===== src/rtl/systolic_result_drain_pkg.sv =====
// Shared constants and types for the systolic array result drain stage.
// The 3x3 array yields nine elements, streamed with a 4-bit index.
package systolic_result_drain_pkg;

  typedef enum logic [1:0] {
    ST_IDLE    = 2'd0,
    ST_COMPUTE = 2'd1,
    ST_DRAIN   = 2'd2
  } state_t;

  localparam int N                  = 3;
  localparam int NUM_ELEM           = N * N;
  localparam int IDX_W              = 4;
  localparam int CNT_W              = 4;
  localparam int DEF_COMPUTE_CYCLES = 3 * N - 2;

  localparam logic [IDX_W-1:0] LAST_IDX = IDX_W'(NUM_ELEM - 1);

endpackage


===== src/rtl/result_buffer_9x.sv =====
// Nine-entry capture register for the array's C outputs plus the read mux.
// Holds its contents between captures so the array can be reused during a drain.
module result_buffer_9x
  import systolic_result_drain_pkg::*;
#(
  parameter int WIDTH_SUM = 8
) (
  input  logic                          clk,
  input  logic                          rst,
  input  logic                          capture,
  input  logic [NUM_ELEM*WIDTH_SUM-1:0] c_in,
  input  logic [IDX_W-1:0]              rd_idx,
  output logic [WIDTH_SUM-1:0]          rd_data
);

  logic [WIDTH_SUM-1:0] mem_q [NUM_ELEM];
  logic [WIDTH_SUM-1:0] mem_d [NUM_ELEM];

  always_comb begin
    for (int i = 0; i < NUM_ELEM; i++) begin
      mem_d[i] = capture ? c_in[i*WIDTH_SUM +: WIDTH_SUM] : mem_q[i];
    end
  end

  always_ff @(posedge clk or posedge rst) begin
    if (rst) begin
      for (int i = 0; i < NUM_ELEM; i++) mem_q[i] <= '0;
    end else begin
      for (int i = 0; i < NUM_ELEM; i++) mem_q[i] <= mem_d[i];
    end
  end

  // Out-of-range indices read as zero rather than aliasing another entry.
  always_comb begin
    rd_data = '0;
    for (int i = 0; i < NUM_ELEM; i++) begin
      if (rd_idx == IDX_W'(i)) rd_data = mem_q[i];
    end
  end

endmodule


===== src/rtl/systolic_result_drain.sv =====
// Runs the 3x3 systolic array for a fixed number of enabled cycles, snapshots
// its nine results and overflow flag, then streams them out row-major.
module systolic_result_drain
  import systolic_result_drain_pkg::*;
#(
  parameter int WIDTH_SUM      = 8,
  parameter int COMPUTE_CYCLES = DEF_COMPUTE_CYCLES
) (
  input  logic                          CLK,
  input  logic                          RST,
  input  logic                          START,
  input  logic [NUM_ELEM*WIDTH_SUM-1:0] C_IN,
  input  logic                          MULTI_OVER_IN,
  output logic                          ARRAY_EN,
  output logic                          BUSY,
  output logic [WIDTH_SUM-1:0]          OUT_DATA,
  output logic [IDX_W-1:0]              OUT_INDEX,
  output logic                          OUT_VALID,
  input  logic                          OUT_READY,
  output logic                          OUT_LAST,
  output logic                          OUT_OVER,
  output logic                          DONE,
  output logic [1:0]                    DBG_STATE
);

  localparam logic [CNT_W-1:0] CNT_LAST = CNT_W'(COMPUTE_CYCLES - 1);

  state_t           state_q, state_d;
  logic [CNT_W-1:0] cnt_q, cnt_d;
  logic [IDX_W-1:0] idx_q, idx_d;
  logic             over_q, over_d;
  logic             done_q, done_d;
  logic             capture;

  // Output handshake: an element transfers on every rising edge where
  // OUT_VALID and OUT_READY are both high. OUT_VALID never depends on
  // OUT_READY, and data/index/last hold steady until the transfer happens.
  always_comb begin
    state_d = state_q;
    cnt_d   = cnt_q;
    idx_d   = idx_q;
    over_d  = over_q;
    done_d  = 1'b0;
    capture = 1'b0;
    case (state_q)
      ST_IDLE: begin
        if (START) begin
          state_d = ST_COMPUTE;
          cnt_d   = '0;
        end
      end
      ST_COMPUTE: begin
        cnt_d = cnt_q + CNT_W'(1);
        if (cnt_q == CNT_LAST) begin
          capture = 1'b1;
          over_d  = MULTI_OVER_IN;
          idx_d   = '0;
          state_d = ST_DRAIN;
        end
      end
      ST_DRAIN: begin
        if (OUT_READY) begin
          if (idx_q == LAST_IDX) begin
            state_d = ST_IDLE;
            done_d  = 1'b1;
          end else begin
            idx_d = idx_q + IDX_W'(1);
          end
        end
      end
      default: state_d = ST_IDLE;
    endcase
  end

  always_ff @(posedge CLK or posedge RST) begin
    if (RST) begin
      state_q <= ST_IDLE;
      cnt_q   <= '0;
      idx_q   <= '0;
      over_q  <= 1'b0;
      done_q  <= 1'b0;
    end else begin
      state_q <= state_d;
      cnt_q   <= cnt_d;
      idx_q   <= idx_d;
      over_q  <= over_d;
      done_q  <= done_d;
    end
  end

  result_buffer_9x #(
    .WIDTH_SUM(WIDTH_SUM)
  ) u_buf (
    .clk     (CLK),
    .rst     (RST),
    .capture (capture),
    .c_in    (C_IN),
    .rd_idx  (idx_q),
    .rd_data (OUT_DATA)
  );

  assign ARRAY_EN  = (state_q == ST_COMPUTE);
  assign BUSY      = (state_q != ST_IDLE);
  assign OUT_VALID = (state_q == ST_DRAIN);
  assign OUT_LAST  = (state_q == ST_DRAIN) && (idx_q == LAST_IDX);
  assign OUT_INDEX = idx_q;
  assign OUT_OVER  = over_q;
  assign DONE      = done_q;
  assign DBG_STATE = state_q;

endmodule


===== config.mk =====
export PLATFORM = asap7
export DESIGN_NAME = systolic_result_drain
export DESIGN_NICKNAME = d
export VERILOG_FILES = /design/src/rtl/systolic_result_drain_pkg.sv /design/src/rtl/result_buffer_9x.sv /design/src/rtl/systolic_result_drain.sv
export SDC_FILE = /design/constraint.sdc
export NUM_CORES = 1
export LEC_CHECK = 0
export BUFFER_PORTS_ARGS = -buffer_cell BUFx2_ASAP7_75t_R
export CAP_MARGIN = 30
export CORE_ASPECT_RATIO = 1.2
export CORE_MARGIN = 1
export CORE_UTILIZATION = 52
export CORNER = TC
export CTS_BUF_LIST = BUFx2_ASAP7_75t_R
export CTS_CLUSTER_DIAMETER = 20
export CTS_CLUSTER_SIZE = 8
export DETAILED_ROUTE_END_ITERATION = 10
export PLACE_DENSITY = 0.87
export SYNTH_ARGS = -nofsm -noshare
export SYNTH_HDL_FRONTEND = slang
export SYNTH_HIERARCHICAL = 1
export SYNTH_MINIMUM_KEEP_SIZE = 0
export SYNTH_SLANG_ARGS = --single-unit

===== constraint.sdc =====
# times in ps, capacitances in fF
create_clock -name CLK -period 290 [get_ports CLK]
set_clock_uncertainty 5 [all_clocks]
set_input_delay 29 -clock CLK [delete_from_list [all_inputs] [get_ports CLK]]
set_output_delay 29 -clock CLK [all_outputs]
set_load 5 [all_outputs]

==> results.tsv, run 1 <==
stage	metric	value	unit
cts	tritoncts.num_buffers	9	
sta	max_slew_margin	56.1	%
cts	path_clk_slew	42	ps
synthesis	synth_cell_types	44	
synthesis	synth_area_leaders	DFFASRHQNx1 50%, OA21x2 12%, NAND2x1 11%	
pwr	p_per_area	19900	nW/µm²
worst_hold_path	holdCritPathClass	in2reg	
floorplanning	rows	44	
drt	viasPerCell	6.50	
setup_path	r2r_cells	8	
placement	gp_congestion	0.617	
global_route	overflow	0	
synthesis	ys_warn_count	33	
floorplanning	dieWidth	12.1	µm
sta	whs	3.88	ps
setup_path	cp_slowest_cell	DFFASRHQNx1	
floorplanning	io_pins	97	
placement	dp_hpwl	1140	µm
worst_hold_path	whs_path_depth	4	
setup_path	r2r_end	u_buf/mem_q[19]$_DFFE_PP0P_	
sta	drv_slew	0	
synthesis	netlist_instances	406	
drt	ant_nets	0	
layout	final_cell_area	94.8	µm²
pwr	p_comb_share	52.7	%
layout	nets	871	
floorplanning	die_height	14.2	µm
sta	setup_tns	-626	ps
pwr	power_frac_clock	8.1	%
cts	cts.sinks	84	
synthesis	syn-cell-area	64.0	µm²
setup_path	crit_type	reg2out	
run_status	status	complete, but fails checks	
setup_path	end_kind	primary output	
sta	hold_viol	0	
synthesis	synth_top_area_cell	DFFASRHQNx1	
sta	timing.fmax	2.68	GHz
floorplanning	core_area	120	µm²
job	cap_violations	0	
layout	layout.filler_cells	462	
drt	drc	0	
pwr	seq_power_share	39.1	%
synthesis	synth_top_area_share	49.7	%
cts	cts_tree	built	
pwr	vdd_drop_max	10.6	mV
setup_path	critical_path_required	256	ps
setup_path	reg2reg_setup_slack	6	ps
global_route	grt_first_pass_wirelength	2610	µm
drt	wl_m3	936	µm
setup_path	path_cells	INVx3 > INVx4 > OR3x2 > OA33x2 > OA211x2 > OAI21x1 > BUFx3	
placement	io_buffers	96	
global_route	grt_pass1_vias	5426	
layout	syn_to_final_growth	48.1	%
cts	clock-root-buffer	BUFx2	
worst_hold_path	min_to	u_buf/mem_q[15]$_DFFE_PP0P_	
pwr	sw_frac_of_total	37.6	%
cts	clock_path_buffers	2	
floorplanning	die-area	172	µm²
setup_path	cp-start-kind	flip-flop	
setup_path	path_buf_inv	3	
pwr	p_sw	0.000711	W
setup_path	cp_max_fo	7	
drt	routedWlPerCell	1.95	µm
drt	drt-total-wl	1720	µm
placement	placed_cell_area	78.9	µm²
pwr	intPower	0.00118	W
sta	rsz0062_at_grt	true	
synthesis	avgSynthCellArea	0.158	µm²
drt	wl_m4	199	µm
sta	fin_crit_sh	129	%
run_status	violations	negative setup slack	
cts	clkLatencyLatePin	68	ps
pwr	leakagePower	77.1	nW
worst_hold_path	hold_start	C_IN[63]	
drt	first_pass_iters	4	
synthesis	seq_area_frac_synth	49.7	%
synthesis	ys_ff_latch	84	
sta	timing.final.ws_setup	-83.5	ps
layout	num_antenna_cells	0	
setup_path	critPathTopFamily	compound AO/OA/AOI/OAI gates	
layout	drive_above_1_share	61.4	%
drt	via_count	5751	
setup_path	worstReg2RegStart	cnt_q[2]$_DFFE_PP0P_	
global_route	grt_max_degree	32	
cts	htreeDepth	3	
setup_path	crit_arrival	339	ps
global_route	gr-usage-all-layers	11.9	%
drt	detailedRoute.firstIterationViolations	90	
floorplanning	initial_core_util	53.4	%
drt	wl_m2	497	µm
sta	worst_pin_slew	140	ps
sta	min_period	373	ps
setup_path	slowest_delay	78	ps
sta	setup_viol	9	
[tightest hold or removal path, stage by stage]
cell	delay, ps
BUFx2	15
BUFx2	17
BUFx2	17
OA21x2	22
[cells by family (layout without fill, tap and decap cells)]
logic type / after synthesis / after routing / synth area share [%]
AO/OA/AOI/OAI: 139 / 139 / 24.7
buffers and inverters: 47 / 356 / 5.88
flip-flops: 84 / 84 / 49.7
other: 2 / 84 / 0.137
AND/OR/NAND/NOR: 134 / 134 / 19.6
[cells in the mapped netlist, drive strengths merged]
cell type	number
AND2	20
AND3	5
AND4	3
AND5	3
AO21	15
AO211	1
AO22	2
AO221	1
AO32	1
AOI21	2
AOI22	1
BUF	26
DFFASRHQN	84
INV	21
NAND2	80
NAND3	1
NOR2	2
OA21	78
OA211	2
OA22	14
OA222	5
OA33	4
OAI21	9
OAI22	4
OR2	6
OR3	11
OR4	3
TIEHI	2
[cells in the final DEF (no fill, tap or decap), types with 4 or more instances in the layout]
cell type / instances
OA21x2: 78
AO21x1: 14
TIEHIx1: 84
AND2x4: 6
AND3x1: 5
INVx3: 5
OR3x1: 8
OA222x2: 5
BUFx6f: 19
AND2x2: 14
NAND2x1: 78
BUFx3: 39
OAI21x1: 9
DFFASRHQNx1: 84
INVx1: 9
INVx4: 6
OAI22x1: 4
OA22x2: 14
INVx2: 5
OA33x2: 4
BUFx2: 270
[metal layers]
layer | vias up | part of all wire [%] | GRT usage [%]
M5 | 0 | 5.2 | 4.09
M7 | - | 0 | 0
M4 | 96 | 12 | 3.53
M1 | 2093 | - | -
M3 | 512 | 54 | 26.2
M6 | 0 | 0 | 0
M2 | 3050 | 29 | 24.0
[worst max path at each step]
stage | start | end | cells past startpoint
final | OUT_INDEX[0]$_DFFE_PP0P_ | OUT_DATA[7] | 7
after global routing | OUT_INDEX[0]$_DFFE_PP0P_ | OUT_DATA[7] | 7
after detailed placement | OUT_INDEX[1]$_DFFE_PP0P_ | OUT_DATA[2] | 7
after CTS | OUT_INDEX[0]$_DFFE_PP0P_ | OUT_DATA[7] | 7
after floorplan | OUT_INDEX[1]$_DFFE_PP0P_ | OUT_DATA[7] | 8
after global placement | OUT_INDEX[1]$_DFFE_PP0P_ | OUT_DATA[5] | 7
[flip-flops by register name, summed over array words and instances (netlist names)]
signal and flops:
cnt_q 4, u_buf/mem_q 72, OUT_OVER 1, OUT_INDEX 4, DONE 1, DBG_STATE 2
[repair_timing]
action / in CTS / in global routing
pin swaps: 7 / 7
gates resized for setup: 25 / 9
endpoints found under the setup margin: 9 / 24
cloned: 1 / 0
setup buffers: 7 / 7
hold buffers: 142 / 32
endpoints found under the hold margin: 122 / 75
[area by class of cell]
cell class              count  area [µm²]  share of cell area (%)
clock buffers               9       0.656                   0.692
clock inverters             5       0.365                   0.384
inverters                  21        1.39                    1.46
multi-input cells         273        29.0                    30.5
flip-flops and latches     84        31.8                    33.6
well taps                  88        2.57                    2.71
tie cells                  84        3.67                    3.88
repair buffers            320        25.3                    26.7
repair inverters            1      0.0437                  0.0461
[metrics by stage]
step	util (%)	instances	total power (W)	setup slack [ps]
after global placement	65.8	683	0.00162	0.212
after global routing	79.0	885	0.00194	-94.2
after floorplan	-	488	0.00145	-20.0
after CTS	76.3	847	0.00185	-75.2
after detailed placement	65.8	683	0.00163	-3.02
final	79.0	885	0.00189	-83.5
[power by group through the flow]
stage                     logic [W]  registers, W  clock network, W
final                      0.000996      0.000739          0.000154
after global routing        0.00103      0.000746          0.000162
after CTS                  0.000961      0.000733          0.000152
after detailed placement   0.000889      0.000746                 0
after global placement     0.000873      0.000744                 0
after floorplan            0.000740      0.000715                 0
No activity file was read; power rests on OpenSTA's default activity.
==> inputs of run 2 (changes only) <==
SKIP_LAST_GASP = 1   (was not set)
==> run 2 against run 1 <==
Against the previous run:
- the run still ends with negative setup slack unresolved
- routed wire length about the same
- global-route usage up 0.18 points
- final cell count down 1.0%
- die area unchanged
- critical path depth unchanged
- non-clock buffer count down 9
- via count up 0.64%
- worst hold slack worse by 1.1 ps
- critical path type unchanged
- largest cell class unchanged
- highest routed layer unchanged
==> results.tsv, run 2 (synthesized netlist as in run 1, its figures left out) <==
stage	metric	value	unit
layout	drive_above_1_share	60.9	%
sta	worst_pin_slew	141	ps
cts	clock-root-buffer	BUFx2	
layout	num_antenna_cells	0	
drt	viasPerCell	6.61	
cts	path_clk_slew	44	ps
sta	rsz0062_at_grt	true	
floorplanning	core_area	120	µm²
floorplanning	rows	44	
drt	routedWlPerCell	1.97	µm
global_route	overflow	0	
cts	cts_tree	built	
layout	register_area	31.8	µm²
worst_hold_path	hold_start	C_IN[23]	
sta	fin_crit_sh	127	%
layout	layout_commonest_cell	BUFx2	
layout	final_cell_area	94.0	µm²
pwr	vdd_drop_max	10.9	mV
run_status	violations	negative setup slack	
setup_path	path_cells	INVx3 > BUFx6f > OR3x2 > OA22x2 > OA21x2 > OAI21x1 > BUFx3	
placement	dp_hpwl	1140	µm
placement	gp_congestion	0.617	
cts	tritoncts.num_buffers	9	
drt	via_count	5788	
layout	nets	862	
setup_path	cp-start-kind	flip-flop	
sta	hold_viol	0	
cts	cts.sinks	84	
floorplanning	die-area	172	µm²
run_status	status	complete, but fails checks	
pwr	p_per_area	20100	nW/µm²
drt	drt-total-wl	1720	µm
setup_path	worstReg2RegStart	cnt_q[2]$_DFFE_PP0P_	
pwr	leakagePower	75.9	nW
setup_path	cp_max_fo	8	
layout	largest_register	u_buf/mem_q	
setup_path	startpoint	OUT_INDEX[1]$_DFFE_PP0P_	
floorplanning	dieWidth	12.1	µm
cts	clock_path_buffers	2	
layout	multi_input_area	28.8	µm²
drt	ant_nets	0	
sta	setup_viol	9	
layout	final_util	78.4	%
layout	largest_register_ffs	72	
setup_path	critical_path_required	256	ps
sta	setup_tns	-624	ps
sta	timing.fmax	2.73	GHz
setup_path	end_kind	primary output	
cts	clkLatencyLatePin	68	ps
drt	detailedRoute.firstIterationViolations	143	
global_route	gr-usage-all-layers	12.1	%
floorplanning	io_pins	97	
setup_path	cp_slowest_cell	DFFASRHQNx1	
sta	max_slew_margin	56.0	%
cts	htreeDepth	3	
setup_path	crit_arrival	333	ps
drt	drc	0	
floorplanning	die_height	14.2	µm
setup_path	crit_type	reg2out	
setup_path	slowest_delay	73	ps
sta	drv_slew	0	
layout	layout.filler_cells	461	
job	cap_violations	0	
global_route	grt_max_degree	32	
placement	placed_cell_area	78.9	µm²
placement	io_buffers	96	
global_route	grt_first_pass_wirelength	2630	µm
drt	first_pass_iters	4	
floorplanning	initial_core_util	53.4	%
global_route	grt_pass1_vias	5412	
worst_hold_path	holdCritPathClass	in2reg	
layout	syn_to_final_growth	46.8	%
layout	layout_common_cells	264 x BUFx2, 84 x DFFASRHQNx1, 84 x TIEHIx1, 78 x NAND2x1, 78 x OA21x2	
sta	timing.final.ws_setup	-76.9	ps
sta	min_period	367	ps
[run 2: cell types whose count changed in the layout (fill, tap and decap cells not counted)]
cell	delta
BUFx2	-6
BUFx6f	-3
AND2x2	+2
AND2x4	-2
BUFx12f	+1
BUFx3	-1
[run 2: final cells by class]
class / count / share of cell area [%]
repair buffers: 311 / 26.2
repair inverters: 1 / 0.0465
tie cells: 84 / 3.91
clock inverters: 5 / 0.388
well taps: 88 / 2.73
flip-flops and latches: 84 / 33.9
clock buffers: 9 / 0.698
inverters: 21 / 1.47
multi-input cells: 273 / 30.7
[run 2: path summary, 6_finish.rpt]
kind	cells past startpoint	slack [ps]	endpoint
max	7	-77	OUT_DATA[5]
min	4	3	u_buf/mem_q[55]$_DFFE_PP0P_
max reg2reg	8	3	u_buf/mem_q[19]$_DFFE_PP0P_
min reg2reg	2	61	u_buf/mem_q[61]$_DFFE_PP0P_
max in group asynchronous	5	160	u_buf/mem_q[44]$_DFFE_PP0P_
min in group asynchronous	4	10	cnt_q[3]$_DFFE_PP0P_
[run 2: timing repair]
item | CTS | global route
setup buffers | 7 | 4
hold buffers | 142 | 25
setup endpoints to repair | 9 | 25
cloned | 1 | 0
pin swaps | 7 | 10
hold endpoints to repair | 122 | 68
gates resized for setup | 21 | 9
[run 2: metrics by stage]
step	cells	hold slack (ps)	power (W)	setup slack, ps
5_1_grt	876	-1.11	0.00194	-90.8
3_5_place_dp	683	51.0	0.00163	-3.02
4_1_cts	847	-26.2	0.00184	-75.2
2_1_floorplan	488	25.6	0.00145	-20.0
6_report	876	2.77	0.00189	-76.9
3_3_place_gp	683	50.8	0.00162	0.212
[run 2: worst max-delay path, delay by kind of cell, from the launching register on]
kind,cells,cell delay (ps)
AOI/OAI and AO/OA,3,65
and+or+nand+nor,1,48
DFF,1,73
buffers and inverters,3,78
[run 2: where the power goes]
part           switching [W]  total [W]  internal [W]
clock               0.000117   0.000155     0.0000379
combinational       0.000449   0.000995      0.000546
sequential          0.000146   0.000738      0.000592
total               0.000712    0.00189       0.00117
[run 2: metal layers]
metal	wire length, µm	global-route usage, %
M7	0	0
M6	0	0
M5	83	4.33
M4	223	3.56
M3	925	26.5
M2	490	24.5
